## config.mk

```make
export PLATFORM = ihp-sg13g2
export DESIGN_NAME = multiplier_arbiter_flat
export DESIGN_NICKNAME = d
export VERILOG_FILES = /design/src/rtl/multiplier_arbiter_if.sv /design/src/rtl/multiplier_arbiter.sv /design/src/flat_wrapper.sv
export SDC_FILE = /design/constraint.sdc
export NUM_CORES = 1
export LEC_CHECK = 0
export ABC_AREA = 1
export ABC_CLOCK_PERIOD_IN_PS = 6000
export BUFFER_PORTS_ARGS = -buffer_cell sg13g2_buf_2
export CAP_MARGIN = 20
export CORE_MARGIN = 18
export CORE_UTILIZATION = 36
export DETAILED_ROUTE_END_ITERATION = 6
export PLACE_DENSITY = 0.7
export SYNTH_ARGS = -nofsm -noshare
export SYNTH_HDL_FRONTEND = slang
export SYNTH_SLANG_ARGS = --single-unit
```

## constraint.sdc

```tcl
create_clock -name clk -period 6 [get_ports clk]
set_input_delay 0.3 -clock clk [delete_from_list [all_inputs] [get_ports clk]]
set_output_delay 0.3 -clock clk [all_outputs]
set_load 0.005 [all_outputs]
```

## src/rtl/multiplier_arbiter_if.sv

```systemverilog
// ==========================================================================
// multiplier_arbiter_if: request, result and multiplier-side signals of the arbiter
// Revision: 1.0
// ==========================================================================
`default_nettype none

interface multiplier_arbiter_if #(
  parameter int WIDTH = 32
);
  logic               req0_valid;
  logic [WIDTH-1:0]   req0_a;
  logic [WIDTH-1:0]   req0_b;
  logic               req0_signed;
  logic               req0_ready;
  logic               req1_valid;
  logic [WIDTH-1:0]   req1_a;
  logic [WIDTH-1:0]   req1_b;
  logic               req1_signed;
  logic               req1_ready;

  logic               res0_valid;
  logic [2*WIDTH-1:0] res0_data;
  logic               res0_err;
  logic               res0_ack;
  logic               res1_valid;
  logic [2*WIDTH-1:0] res1_data;
  logic               res1_err;
  logic               res1_ack;

  logic               mul_restart;
  logic [WIDTH-1:0]   mul_a;
  logic [WIDTH-1:0]   mul_b;
  logic               mul_ready;
  logic [2*WIDTH-1:0] mul_out;
  logic               busy;

  // Requesters and the multiplier instance together form the master side.
  modport master (
    output req0_valid, req0_a, req0_b, req0_signed,
    output req1_valid, req1_a, req1_b, req1_signed,
    output res0_ack, res1_ack, mul_ready, mul_out,
    input  req0_ready, req1_ready,
    input  res0_valid, res0_data, res0_err,
    input  res1_valid, res1_data, res1_err,
    input  mul_restart, mul_a, mul_b, busy
  );

  modport slave (
    input  req0_valid, req0_a, req0_b, req0_signed,
    input  req1_valid, req1_a, req1_b, req1_signed,
    input  res0_ack, res1_ack, mul_ready, mul_out,
    output req0_ready, req1_ready,
    output res0_valid, res0_data, res0_err,
    output res1_valid, res1_data, res1_err,
    output mul_restart, mul_a, mul_b, busy
  );
endinterface

`default_nettype wire

```

## src/rtl/multiplier_arbiter.sv

```systemverilog
// ==========================================================================
// multiplier_arbiter: round-robin sharing of one unsigned shift-add multiplier
// Revision: 1.0
// ==========================================================================
`default_nettype none

module multiplier_arbiter #(
  parameter int WIDTH   = 32,
  parameter int TIMEOUT = 40
) (
  input  wire logic           clk,
  input  wire logic           reset,
  multiplier_arbiter_if.slave bus
);

  localparam int c_cnt_w = $clog2(TIMEOUT + 1);

  typedef enum logic [1:0] {
    S_IDLE  = 2'd0,
    S_ISSUE = 2'd1,
    S_WAIT  = 2'd2,
    S_RESP  = 2'd3
  } state_t;

  state_t             r_state;
  logic               r_rr;
  logic               r_owner;
  logic               r_neg;
  logic [WIDTH-1:0]   r_a_mag;
  logic [WIDTH-1:0]   r_b_mag;
  logic               r_restart;
  logic [c_cnt_w-1:0] r_cnt;
  logic               r_res_valid;
  logic [2*WIDTH-1:0] r_res_data;
  logic               r_res_err;

  logic               w_grant_any;
  logic               w_grant_sel;
  logic [WIDTH-1:0]   w_sel_a;
  logic [WIDTH-1:0]   w_sel_b;
  logic               w_sel_signed;
  logic               w_owner_ack;
  logic [2*WIDTH-1:0] w_product;

  function automatic logic [WIDTH-1:0] magnitude(input logic [WIDTH-1:0] v, input logic s);
    return (s && v[WIDTH-1]) ? ((~v) + {{(WIDTH-1){1'b0}}, 1'b1}) : v;
  endfunction

  // Grant is only offered in IDLE and never while reset is held.
  always_comb begin
    w_grant_any = 1'b0;
    w_grant_sel = 1'b0;
    if (reset && (r_state == S_IDLE)) begin
      if (bus.req0_valid && bus.req1_valid) begin
        w_grant_any = 1'b1;
        w_grant_sel = r_rr;
      end else if (bus.req0_valid) begin
        w_grant_any = 1'b1;
      end else if (bus.req1_valid) begin
        w_grant_any = 1'b1;
        w_grant_sel = 1'b1;
      end
    end
  end

  assign w_sel_a      = w_grant_sel ? bus.req1_a      : bus.req0_a;
  assign w_sel_b      = w_grant_sel ? bus.req1_b      : bus.req0_b;
  assign w_sel_signed = w_grant_sel ? bus.req1_signed : bus.req0_signed;
  assign w_owner_ack  = r_owner ? bus.res1_ack : bus.res0_ack;
  assign w_product    = r_neg ? ((~bus.mul_out) + {{(2*WIDTH-1){1'b0}}, 1'b1}) : bus.mul_out;

  always_ff @(posedge clk or negedge reset) begin
    if (!reset) begin
      r_state     <= S_IDLE;
      r_rr        <= 1'b0;
      r_owner     <= 1'b0;
      r_neg       <= 1'b0;
      r_a_mag     <= '0;
      r_b_mag     <= '0;
      r_restart   <= 1'b0;
      r_cnt       <= '0;
      r_res_valid <= 1'b0;
      r_res_data  <= '0;
      r_res_err   <= 1'b0;
    end else begin
      r_restart <= 1'b0;
      case (r_state)
        S_IDLE: begin
          if (w_grant_any) begin
            r_owner   <= w_grant_sel;
            r_neg     <= w_sel_signed & (w_sel_a[WIDTH-1] ^ w_sel_b[WIDTH-1]);
            r_a_mag   <= magnitude(w_sel_a, w_sel_signed);
            r_b_mag   <= magnitude(w_sel_b, w_sel_signed);
            r_rr      <= ~w_grant_sel;
            r_restart <= 1'b1;
            r_state   <= S_ISSUE;
          end
        end
        S_ISSUE: begin
          r_cnt   <= '0;
          r_state <= S_WAIT;
        end
        S_WAIT: begin
          if (bus.mul_ready) begin
            r_res_data  <= w_product;
            r_res_err   <= 1'b0;
            r_res_valid <= 1'b1;
            r_state     <= S_RESP;
          end else if (r_cnt == c_cnt_w'(TIMEOUT - 1)) begin
            r_res_data  <= '0;
            r_res_err   <= 1'b1;
            r_res_valid <= 1'b1;
            r_state     <= S_RESP;
          end else begin
            r_cnt <= r_cnt + 1'b1;
          end
        end
        S_RESP: begin
          if (w_owner_ack) begin
            r_res_valid <= 1'b0;
            r_res_data  <= '0;
            r_res_err   <= 1'b0;
            r_state     <= S_IDLE;
          end
        end
        default: r_state <= S_IDLE;
      endcase
    end
  end

  assign bus.req0_ready  = w_grant_any & ~w_grant_sel;
  assign bus.req1_ready  = w_grant_any &  w_grant_sel;
  assign bus.res0_valid  = r_res_valid & ~r_owner;
  assign bus.res1_valid  = r_res_valid &  r_owner;
  assign bus.res0_data   = bus.res0_valid ? r_res_data : '0;
  assign bus.res1_data   = bus.res1_valid ? r_res_data : '0;
  assign bus.res0_err    = bus.res0_valid & r_res_err;
  assign bus.res1_err    = bus.res1_valid & r_res_err;
  assign bus.mul_restart = r_restart;
  assign bus.mul_a       = r_a_mag;
  assign bus.mul_b       = r_b_mag;
  assign bus.busy        = (r_state != S_IDLE);

endmodule

`default_nettype wire

```

## src/flat_wrapper.sv

```systemverilog
// flat-port wrapper written by rule: the top's interface ports become plain ports
module multiplier_arbiter_flat 
#(
  parameter int WIDTH   = 32,
  parameter int TIMEOUT = 40
)
  (clk, reset, bus_req0_valid, bus_req0_a, bus_req0_b, bus_req0_signed, bus_req1_valid, bus_req1_a, bus_req1_b, bus_req1_signed, bus_res0_ack, bus_res1_ack, bus_mul_ready, bus_mul_out, bus_req0_ready, bus_req1_ready, bus_res0_valid, bus_res0_data, bus_res0_err, bus_res1_valid, bus_res1_data, bus_res1_err, bus_mul_restart, bus_mul_a, bus_mul_b, bus_busy);
  multiplier_arbiter_if #(.WIDTH(WIDTH)) bus_i ();
  input  wire logic clk;
  input  wire logic reset;
  input wire logic [$bits(bus_i.req0_valid)-1:0] bus_req0_valid;
  input wire logic [$bits(bus_i.req0_a)-1:0] bus_req0_a;
  input wire logic [$bits(bus_i.req0_b)-1:0] bus_req0_b;
  input wire logic [$bits(bus_i.req0_signed)-1:0] bus_req0_signed;
  input wire logic [$bits(bus_i.req1_valid)-1:0] bus_req1_valid;
  input wire logic [$bits(bus_i.req1_a)-1:0] bus_req1_a;
  input wire logic [$bits(bus_i.req1_b)-1:0] bus_req1_b;
  input wire logic [$bits(bus_i.req1_signed)-1:0] bus_req1_signed;
  input wire logic [$bits(bus_i.res0_ack)-1:0] bus_res0_ack;
  input wire logic [$bits(bus_i.res1_ack)-1:0] bus_res1_ack;
  input wire logic [$bits(bus_i.mul_ready)-1:0] bus_mul_ready;
  input wire logic [$bits(bus_i.mul_out)-1:0] bus_mul_out;
  output wire logic [$bits(bus_i.req0_ready)-1:0] bus_req0_ready;
  output wire logic [$bits(bus_i.req1_ready)-1:0] bus_req1_ready;
  output wire logic [$bits(bus_i.res0_valid)-1:0] bus_res0_valid;
  output wire logic [$bits(bus_i.res0_data)-1:0] bus_res0_data;
  output wire logic [$bits(bus_i.res0_err)-1:0] bus_res0_err;
  output wire logic [$bits(bus_i.res1_valid)-1:0] bus_res1_valid;
  output wire logic [$bits(bus_i.res1_data)-1:0] bus_res1_data;
  output wire logic [$bits(bus_i.res1_err)-1:0] bus_res1_err;
  output wire logic [$bits(bus_i.mul_restart)-1:0] bus_mul_restart;
  output wire logic [$bits(bus_i.mul_a)-1:0] bus_mul_a;
  output wire logic [$bits(bus_i.mul_b)-1:0] bus_mul_b;
  output wire logic [$bits(bus_i.busy)-1:0] bus_busy;
  assign bus_i.req0_valid = bus_req0_valid;
  assign bus_i.req0_a = bus_req0_a;
  assign bus_i.req0_b = bus_req0_b;
  assign bus_i.req0_signed = bus_req0_signed;
  assign bus_i.req1_valid = bus_req1_valid;
  assign bus_i.req1_a = bus_req1_a;
  assign bus_i.req1_b = bus_req1_b;
  assign bus_i.req1_signed = bus_req1_signed;
  assign bus_i.res0_ack = bus_res0_ack;
  assign bus_i.res1_ack = bus_res1_ack;
  assign bus_i.mul_ready = bus_mul_ready;
  assign bus_i.mul_out = bus_mul_out;
  assign bus_req0_ready = bus_i.req0_ready;
  assign bus_req1_ready = bus_i.req1_ready;
  assign bus_res0_valid = bus_i.res0_valid;
  assign bus_res0_data = bus_i.res0_data;
  assign bus_res0_err = bus_i.res0_err;
  assign bus_res1_valid = bus_i.res1_valid;
  assign bus_res1_data = bus_i.res1_data;
  assign bus_res1_err = bus_i.res1_err;
  assign bus_mul_restart = bus_i.mul_restart;
  assign bus_mul_a = bus_i.mul_a;
  assign bus_mul_b = bus_i.mul_b;
  assign bus_busy = bus_i.busy;
  multiplier_arbiter #(.WIDTH(WIDTH), .TIMEOUT(TIMEOUT)) u_core (.clk(clk), .reset(reset), .bus(bus_i));
endmodule
```

==> results of run 1 <==
[per-stage QoR]
stage	hold slack, ps	worst slack (ps)
floorplan	267.3	3415
global placement	281.7	2193
detailed placement	284.0	1988
CTS	104.4	2196
global route	115.9	1702
finish	141.2	2154
[sequential cells by signal (all words and copies together), names as in the netlist]
| name | flops |
|---|---|
| u_core.r_owner | 1 |
| u_core.r_state | 2 |
| u_core.bus.mul_restart | 1 |
| u_core.r_rr | 1 |
| u_core.bus.mul_a | 32 |
| u_core.r_res_data | 64 |
| u_core.r_cnt | 6 |
| u_core.r_res_valid | 1 |
| u_core.r_neg | 1 |
| u_core.r_res_err | 1 |
| u_core.bus.mul_b | 32 |
[critical path, delay by kind of cell (launching register included)]
kind                   cells  cell delay, ps
AO/OA/AOI/OAI              2             200
buffers and inverters     13            2110
flip-flops                 1             220
AND/OR/NAND/NOR            9            1190
[worst max-delay path by stage]
stage / endpoint / slack, ps / cells after the start
after floorplan: u_core.bus.mul_a[31] / 3420 / 17
final: u_core.bus.mul_b[31] / 2150 / 24
after detailed placement: u_core.bus.mul_b[31] / 1990 / 26
after global placement: u_core.bus.mul_b[30] / 2190 / 27
after CTS: u_core.bus.mul_b[31] / 2200 / 24
after global routing: u_core.bus.mul_b[30] / 1700 / 25
[Yosys cell counts (all sizes together), types with 22 or more instances]
library cell    n  share of area
nor2          258           0.11
o21ai         182          0.095
inv           172          0.054
nand2         146          0.062
dfrbpq        142           0.40
a21oi         132          0.069
buf            73          0.032
nand2b         68          0.036
nand3          64          0.033
xnor2          32          0.027
xor2           22          0.018
[cell families after synthesis]
| logic type | after synthesis |
|---|---|
| multiplexers | 5 |
| flip-flops | 142 |
| XOR/XNOR | 54 |
| AO/OA/AOI/OAI | 323 |
| buffers and inverters | 245 |
| AND/OR/NAND/NOR | 612 |
[power groups by stage]
stage                     Combinational [mW]  Clock (mW)  Sequential, mW
after floorplan                        0.799           0            1.93
after global placement                  1.42           0            1.97
after detailed placement                1.45           0            1.97
after CTS                               1.46        1.16            1.96
after global routing                    1.63        1.21            1.99
final                                   1.46        1.14            1.96
[layout make-up]
class,instances,area (um2)
sequential,142,6956
fill,2903,24300
clock inverter,14,76.20
clock buffer,49,1504
timing repair buffer,521,4507
inverter,172,936.2
multi-input combinational,994,8883
[routing by layer]
layer	wire, um	GRT usage	vias up	part of all wire
Metal5	0	0	-	0
Metal4	1108	0.0006652	0	0.022
Metal3	24960	0.1746	180	0.50
Metal2	23450	0.2169	4809	0.47
Metal1	-	-	5563	-
==> results.txt, run 1 <==
----------------------------------------------------
[Outcome]
  Status ... finished with violations
  Violations in the final reports ... fanout limit

[Routing]
  Iter 0 DRT Violations ... 550
  Routed wire length per instance ... 26.18 um
  Sum of routed wire length over all layers ... 49,530 um
  Number of iterations in the first detailed-routing pass ... 4
  Number of vias per cell ... 5.577
  Via Count ... 10,550
  Post-route antenna net violation count ... 0
  DR DRC count ... 0

[Clock network]
  Skew-Pair Late Insertion Delay ... 370 ps
  Cts hold-fix bufs ... 0
  # resized after CTS ... 0
  Register clock-pin slew on the reported worst setup and hold paths ... 30 ps
  Clock tree from TritonCTS ... built
  Setup bufs post-CTS ... 0
  CTS Root Cell ... buf_8
  Number of H-tree levels ... 5
  # clock sinks ... 142
  CTS buffer count ... 49
  Number of buffers on the longest clock path ... 3

[Critical path]
  Startpoint type of the worst setup path ... flop
  Number of cells on the worst reg-to-reg path ... 24
  R2R Setup Slk ... 2150 ps
  Endpoint class of the critical path ... flop
  CP Class ... reg -> reg
  Required arrival time at the worst endpoint ... 6250 ps
  Top fanout value on the critical path ... 8
  Worst path max stage delay ... 240 ps
  Crit Reg-Reg Endpoint ... u_core.bus.mul_b[31]
  CP cell instances ... nor3_2 > nand2_2 > buf_1 > buf_1 > buf_1 > buf_1 > buf_1 > buf_1 > buf_1 > buf_1 > buf_1 > buf_1 > buf_1 > buf_1 > nand2b_1 > o21ai_1 > inv_1 > nor3_2 > nand4_1 > nor3_2 > nand3_1 > o21ai_1 > nand2_1 > nand2_1
  Worst Setup SP ... u_core.r_state[0]
  Most numerous cell on the critical path ... buf_1
  Arrival time worst endpoint ... 4090 ps
  Worst r2r src ... u_core.r_state[0]
  Slowest cell on the critical path ... nor3_2

[Synth]
  Share of the yosys chip area belonging to registers ... 0.4013
  Count of different cell masters after synthesis ... 31
  Multiplexer share of the synthesized area ... 0.005233
  Post-synth net total ... 1,582
  Syn. warnings ... 1
  Share of synthesized cell area in and, or, nand and nor gates ... 0.2911
  Number of synthesized register bits ... 142
  Xor and xnor fraction of the mapped netlist area ... 0.04521
  Count of mapped cells out of synthesis ... 1,381
  Average cell area after synthesis ... 12.55 um2
  Post-synthesis cell area ... 17,340 um2
  Most instantiated flip-flop cell in the synthesis netlist ... dfrbpq_1
  Area fraction in compound gates after synthesis ... 0.1709
  Dominant combinational cell family by area after synthesis ... simple AND/OR/NAND/NOR gates

[Global route]
  Pin count of the biggest net entering global routing ... 17
  Remaining global-route overflow ... 0
  GRT Overall Usage ... 0.09712
  First-pass GRT wire length ... 74,190 um
  Number of global-route vias before repair ... 10,810
  Number of antenna violations at the first check in global routing ... 0

[Die]
  Number of standard-cell rows in the floorplan ... 57
  Die Y ... 255.4 um
  Tap Cells ... 0
  Full die area ... 65,250 um2
  Die Span X ... 255.4 um
  Count of boundary I/O pins ... 401
  Total core area ... 47,160 um2
  Effective utilization at floorplan ... 0.3676

[STA]
  Final period util ... 0.6410
  RSZ-0062 raised after global routing ... no
  Number of failing setup endpoints in the final timing report ... 0
  Setup TNS ... 0 ps
  Worst-case clock skew ... 6.635 ps
  Tmin final ... 3846 ps
  Max-fanout violation count ... 1
  Final count of pins violating max slew ... 0
  Worst slew pin tran ... 363.1 ps
  Total count of hold-check failures in the final report ... 0
  F_max ... 0.2600 GHz
  Worst relative slew slack ... 0.8552

[Pwr]
  Cell internal pwr ... 3.206 mW
  Worst IR drop on VDD ... 4540 uV
  Share of total power consumed by net switching ... 0.2966
  Post-layout power ... 4.559 mW
  Clock network power share ... 0.251
  Combinational group share of total power ... 0.320
  Net Sw Power ... 1.352 mW
  Flop pwr share ... 0.429
  Leakage power ... 1647 nW
  Power density over the cells ... 199.4 nW/um2

[Layout]
  Commonest non-fill, non-tap cell in the layout ... buf_2
  Core occupancy in the finished layout ... 0.4848
  Non-Filler Instances ... 1,892
  Final standard cell area without fillers ... 22,860 um2
  Area growth, synth to finish ... 31.88%
  Fin nets ... 2,081
  Share of post-route cells with drive strength above 1 ... 0.2484
  Leading cell types in the layout, fill and taps excluded ... buf_2 (400), nor2_1 (254), inv_1 (186)
  Antenna diode instance count ... 0

[Placed design]
  Placement-stage cell area ... 21,280 um2
  HPWL after detailed placement ... 41,970 um
  Number of I/O port buffers ... 400
  Placer congestion estimate ... 0.6205
  Number of placed cells counting well taps ... 1,829

[Hold path]
  Class of the most critical hold timing path ... in -> reg
  Worst hold path startpoint ... bus_mul_out[0]
  Hold EP ... u_core.r_res_data[0]
  Hold Path Stages ... 3

[Job]
  # Max-Cap Violations ... 0

----------------------------------------------------
Power figures use the tool's default switching activity.
==> run 2: changes to the inputs <==
ABC_AREA = 0   (was 1)
ABC_CLOCK_PERIOD_IN_PS = 3300   (was 6000)
clock period = 3.3 ns   (was 6 ns; I/O delays follow)
==> results.txt, run 2 <==
----------------------------------------------------
[STA]
  RSZ-0062 raised after global routing ... no
  F_max ... 0.4294 GHz
  Setup TNS ... 0 ps
  Max-fanout violation count ... 1
  Worst relative slew slack ... 0.8141
  Worst slew pin tran ... 466.1 ps
  Total count of hold-check failures in the final report ... 0
  Final count of pins violating max slew ... 0
  Worst-case clock skew ... 12.76 ps
  Tmin final ... 2329 ps
  Number of failing setup endpoints in the final timing report ... 0
  Final period util ... 0.7058

[Global route]
  First-pass GRT wire length ... 88,180 um
  Pin count of the biggest net entering global routing ... 17
  Number of antenna violations at the first check in global routing ... 0
  Remaining global-route overflow ... 0
  GRT Overall Usage ... 0.1015
  Number of global-route vias before repair ... 12,380

[Critical path]
  Worst Setup SP ... u_core.r_state[1]
  Worst r2r src ... u_core.r_state[1]
  R2R Setup Slk ... 970 ps
  Crit Reg-Reg Endpoint ... u_core.bus.mul_a[23]
  Most numerous cell on the critical path ... buf_1
  CP Class ... reg -> reg
  Endpoint class of the critical path ... flop
  Number of gates on the worst path with buffers counted ... 10
  Arrival time worst endpoint ... 2560 ps
  Number of cells on the worst reg-to-reg path ... 10
  Top fanout value on the critical path ... 8
  Slowest cell on the critical path ... nand4_1
  Worst path max stage delay ... 330 ps
  Worst path bufs/invs ... 4
  CP cell instances ... nor2_2 > nand4_1 > buf_1 > buf_1 > mux2_1 > buf_1 > or4_1 > buf_1 > o21ai_1 > nand4_1
  Startpoint type of the worst setup path ... flop
  Required arrival time at the worst endpoint ... 3530 ps
  Critical Path End ... u_core.bus.mul_a[23]
  Kind of cell adding the most delay to the critical path ... simple AND/OR/NAND/NOR gates

[Clock network]
  CTS buffer count ... 49
  Setup bufs post-CTS ... 0
  CTS Root Cell ... buf_8
  Skew-Pair Late Insertion Delay ... 380 ps
  Number of buffers on the longest clock path ... 3
  # resized after CTS ... 0
  Register clock-pin slew on the reported worst setup and hold paths ... 30 ps
  Number of H-tree levels ... 5
  # clock sinks ... 142
  Clock tree from TritonCTS ... built

[Routing]
  Iter 0 DRT Violations ... 929
  Sum of routed wire length over all layers ... 59,610 um
  Routed wire length per instance ... 30.37 um
  DR DRC count ... 0
  Post-route antenna net violation count ... 0
  Metal4 wire len ... 2401 um
  Number of iterations in the first detailed-routing pass ... 5
  Via Count ... 12,590
  Metal2 wire length ... 27,950 um
  Number of vias per cell ... 6.413
  Detail Route Metal3 WL ... 29,250 um

[Synth]
  Most instantiated flip-flop cell in the synthesis netlist ... dfrbpq_1
  Syn. warnings ... 1
  Most frequent cells after synthesis ... and2_1 (156), dfrbpq_1 (142), nand2_1 (138)
  Count of different cell masters after synthesis ... 33
  Number of synthesized register bits ... 142
  Post-synth net total ... 1,655
  Yosys top cell area share ... 0.3451
  Count of mapped cells out of synthesis ... 1,454
  Most frequently used cell type in the post-synthesis netlist ... and2_1
  Post-synthesis cell area ... 20,160 um2
  Dominant cell type by area after synthesis ... dfrbpq_1
  Share of the yosys chip area belonging to registers ... 0.3451
  Average cell area after synthesis ... 13.86 um2
  Main area contributors after synthesis ... dfrbpq_1 (35%), mux2_1 (7.6%), and2_1 (7.0%)

[Hold path]
  Class of the most critical hold timing path ... in -> reg
  Hold Path Stages ... 3

[Layout]
  Antenna diode instance count ... 0
  Max FFs per register ... 64
  Fin nets ... 2,152
  Leading cell types in the layout, fill and taps excluded ... buf_2 (400), and2_1 (156), buf_1 (156)
  Share of post-route cells with drive strength above 1 ... 0.2328
  Commonest non-fill, non-tap cell in the layout ... buf_2
  Area growth, synth to finish ... 27.53%
  Filler cell count in the final layout ... 3,343
  Top register by number of flip-flops ... u_core.r_res_data
  Core occupancy in the finished layout ... 0.4645

[Die]
  Full die area ... 74,330 um2
  Tap Cells ... 0
  Count of boundary I/O pins ... 401
  Effective utilization at floorplan ... 0.3642
  Total core area ... 55,350 um2
  Die Span X ... 272.6 um
  Number of standard-cell rows in the floorplan ... 62
  Die Y ... 272.6 um

[Placed design]
  Number of I/O port buffers ... 400
  Placer congestion estimate ... 0.6236
  HPWL after detailed placement ... 49,780 um

[Job]
  # Max-Cap Violations ... 0

[Outcome]
  Violations in the final reports ... fanout limit
  Status ... finished with violations

[Pwr]
  Leakage power ... 2011 nW
  Power density over the cells ... 325.3 nW/um2
  Worst IR drop on VDD ... 5037 uV

----------------------------------------------------
==> run 2: how the worst min path moves through the flow <==
stage,to,slack (ps),startpoint
finish,u_core.r_res_data[60],20,bus_mul_out[60]
global route,u_core.r_res_data[36],0.2,bus_mul_out[36]
CTS,u_core.r_res_data[60],0.06,bus_mul_out[60]
detailed placement,u_core.bus.mul_b[16],280,u_core.bus.mul_b[16]
global placement,u_core.bus.mul_a[7],270,u_core.bus.mul_a[7]
floorplan,u_core.bus.mul_a[0],260,reset
==> run 2: kinds of logic after synthesis <==
family / share of synthesized area
AOI/OAI and AO/OA: 0.1147
xor gates and xnor gates: 0.04177
and+or+nand+nor: 0.3567
DFF: 0.3451
buffers and inverters: 0.06607
muxes: 0.07561
==> run 2: cell type report <==
class,count,area (um2),share of cell area
timing repair buffer,569,4973,0.1935
clock buffer,49,1504,0.05851
sequential,142,6956,0.2706
multi-input combinational,1131,11870,0.4617
inverter,58,328.4,0.01277
clock inverter,14,76.20,0.002964
==> run 2: per-stage QoR <==
| step | cells | power, mW | setup WS, ps | hold WS (ps) | instance area, um2 |
|---|---|---|---|---|---|
| 4_1_cts | 1961 | 8.382 | 979.4 | 0.06428 | 25680 |
| 3_3_place_gp | 1887 | 6.205 | 1095 | 274.3 | 23920 |
| 2_1_floorplan | 1454 | 4.963 | 1838 | 262.0 | 20160 |
| 5_1_grt | 1963 | 8.826 | 754.0 | 0.1998 | 25710 |
| 6_report | 1963 | 8.362 | 971.0 | 24.37 | 25710 |
| 3_5_place_dp | 1887 | 6.261 | 973.7 | 276.0 | 23920 |
==> run 2: layer usage <==
layer | GRT usage | vias up | share of wire
Metal5 | 0 | - | 0.000084
Metal4 | 0.001216 | 3 | 0.040
Metal3 | 0.1734 | 467 | 0.49
Metal2 | 0.2370 | 5879 | 0.47
Metal1 | - | 6239 | -
==> run 2: worst reg2reg max path, stage by stage (launching register included) <==
cell and delay [ps]:
dfrbpq_1 230, nor2_2 150, nand4_1 330, buf_1 230
buf_1 210, mux2_1 220, buf_1 180, or4_1 240
buf_1 150, o21ai_1 130, nand4_1 130
==> run 2: where the power goes <==
part / internal [mW] / switching, mW
registers: 3.31 / 0.351
clock network: 1.45 / 0.649
logic: 1.16 / 1.43
==> run 2: repair_timing <==
item,4_1_cts,5_1_grt
hold buffers,11,2
endpoints found under the hold margin,11,2
endpoints found under the setup margin,0,0
==> run 3: changes to the inputs <==
ABC_CLOCK_PERIOD_IN_PS = 2000   (was 3300)
clock period = 2 ns   (was 3.3 ns; I/O delays follow)
==> results.txt, run 3 (synthesis results as in run 2) <==
----------------------------------------------------
[Outcome]
  Status ... finished with violations
  Violations in the final reports ... fanout limit

[Global route]
  GRT Overall Usage ... 0.1053
  Pin count of the biggest net entering global routing ... 17
  Remaining global-route overflow ... 0
  Number of global-route vias before repair ... 12,900
  First-pass GRT wire length ... 91,640 um
  Number of antenna violations at the first check in global routing ... 0

[Pwr]
  Power density over the cells ... 520.4 nW/um2
  Cell internal pwr ... 9.904 mW
  Share of total power consumed by net switching ... 0.2931
  Clock network power share ... 0.250
  Leakage power ... 1955 nW
  Combinational group share of total power ... 0.317
  Worst IR drop on VDD ... 9316 uV
  Post-layout power ... 14.01 mW
  Flop pwr share ... 0.433
  Net Sw Power ... 4.107 mW

[Clock network]
  # clock sinks ... 142
  Number of buffers on the longest clock path ... 3
  CTS Root Cell ... buf_8
  Skew-Pair Late Insertion Delay ... 380 ps
  Clock tree from TritonCTS ... built
  Number of H-tree levels ... 5
  Register clock-pin slew on the reported worst setup and hold paths ... 30 ps
  CTS buffer count ... 49

[STA]
  Setup TNS ... 0 ps
  RSZ-0062 raised after global routing ... no
  Final count of pins violating max slew ... 0
  Worst relative slew slack ... 0.8039
  Setup slack of the critical path after layout ... 56.45 ps
  Worst-case clock skew ... 9.401 ps
  Total count of hold-check failures in the final report ... 0
  Worst slew pin tran ... 491.7 ps
  Tmin final ... 1944 ps
  Max-fanout violation count ... 1
  F_max ... 0.5145 GHz
  Number of failing setup endpoints in the final timing report ... 0
  Worst slack on hold paths ... 23.96 ps
  Final period util ... 0.9718

[Die]
  Effective utilization at floorplan ... 0.3642
  Total core area ... 55,350 um2
  Die Span X ... 272.6 um
  Full die area ... 74,330 um2
  Tap Cells ... 0
  Die Y ... 272.6 um
  Count of boundary I/O pins ... 401
  Number of standard-cell rows in the floorplan ... 62

[Placed design]
  Placement-stage cell area ... 24,240 um2
  Number of I/O port buffers ... 400
  HPWL after detailed placement ... 50,460 um
  Placer congestion estimate ... 0.6223
  Dpl ws ... 135.9 ps

[Layout]
  Max FFs per register ... 64
  Register Area ... 6956 um2
  Filler cell count in the final layout ... 3,268
  Fin nets ... 2,238
  Area growth, synth to finish ... 33.59%
  Top register by number of flip-flops ... u_core.r_res_data
  Commonest non-fill, non-tap cell in the layout ... buf_2
  Multi-input gate area ... 11,890 um2
  Share of post-route cells with drive strength above 1 ... 0.2377
  Leading cell types in the layout, fill and taps excluded ... buf_2 (418), buf_1 (165), and2_1 (156)
  Antenna diode instance count ... 0
  Final standard cell area without fillers ... 26,930 um2

[Critical path]
  Arrival time worst endpoint ... 2200 ps
  Required arrival time at the worst endpoint ... 2250 ps
  CP cell instances ... dlygate4sd3_1 > buf_2 > nor3_1 > inv_1 > nor3_1 > and4_1 > nand4_1 > dlygate4sd3_1 > nand3_1
  Top fanout value on the critical path ... 8
  CP Class ... in -> reg
  Endpoint class of the critical path ... flop
  Slowest cell on the critical path ... dlygate4sd3_1
  Worst path max stage delay ... 420 ps
  Startpoint type of the worst setup path ... input port
  Worst path bufs/invs ... 4
  Kind of cell adding the most delay to the critical path ... simple AND/OR/NAND/NOR gates

[Job]
  # Max-Cap Violations ... 0

[Routing]
  DR DRC count ... 0
  Via Count ... 12,890
  Sum of routed wire length over all layers ... 61,860 um
  Number of vias per cell ... 6.289
  Routed wire length per instance ... 30.19 um
  Iter 0 DRT Violations ... 911
  Number of iterations in the first detailed-routing pass ... 5
  Post-route antenna net violation count ... 0

[Hold path]
  Class of the most critical hold timing path ... in -> reg

----------------------------------------------------
[run 3: cell types whose count changed in the layout (fill, tap and decap cells not counted), moves of 3 or more]
cell | before | now
buf_8 | 33 | 36
buf_4 | 0 | 6
dlygate4sd3_1 | 13 | 63
buf_2 | 400 | 418
buf_1 | 156 | 165
[run 3: worst paths after layout]
check                           depth (start not counted)                     to  slack, ps                 from
worst max-delay path                                    9  u_core.r_res_data[58]         60      bus_mul_out[16]
worst min-delay path                                    4   u_core.bus.mul_a[27]         20       bus_req0_a[26]
worst max register to register                          8  u_core.r_res_data[62]        140      u_core.r_cnt[2]
worst min register to register                          2    u_core.bus.mul_a[8]        280  u_core.bus.mul_a[8]
max in group asynchronous                               6    u_core.bus.mul_a[3]        920                reset
min in group asynchronous                               2    u_core.bus.mul_b[9]        160                reset
[run 3: layer usage]
| layer | track usage | wire length, um |
|---|---|---|
| Metal5 | 0 | 72 |
| Metal4 | 0.002431 | 2551 |
| Metal3 | 0.1810 | 30330 |
| Metal2 | 0.2436 | 28900 |
[run 3: tightest hold or removal path: cells and delay by family]
kind / cells / cell delay [ps]
buf+inv: 1 / 60
simple gates: 2 / 100
compound gates: 1 / 80
[run 3: area by class of cell]
class / count / area share
repair buffers: 655 / 0.2293
clock inverters: 14 / 0.002830
inverters: 58 / 0.01220
multi-input cells: 1131 / 0.4414
clock buffers: 49 / 0.05586
flip-flops and latches: 142 / 0.2583
[run 3: timing repair]
action,CTS,global route
setup buffers,0,6
setup endpoints to repair,0,17
hold buffers,63,0
resized for setup,0,5
hold endpoints to repair,57,0
[run 3: power by group through the flow]
stage	clock network [mW]	logic, mW	registers, mW
floorplan	0	2.36	5.83
global placement	0	4.22	6.08
detailed placement	0	4.31	6.09
CTS	3.53	4.41	6.07
global route	3.69	4.91	6.18
finish	3.50	4.45	6.07
[run 3: stage by stage]
stage	utilization	instances
6_report	0.4866	2049
4_1_cts	0.4851	2043
2_1_floorplan	-	1454
3_5_place_dp	0.4380	1917
3_3_place_gp	0.4378	1916
5_1_grt	0.4866	2049
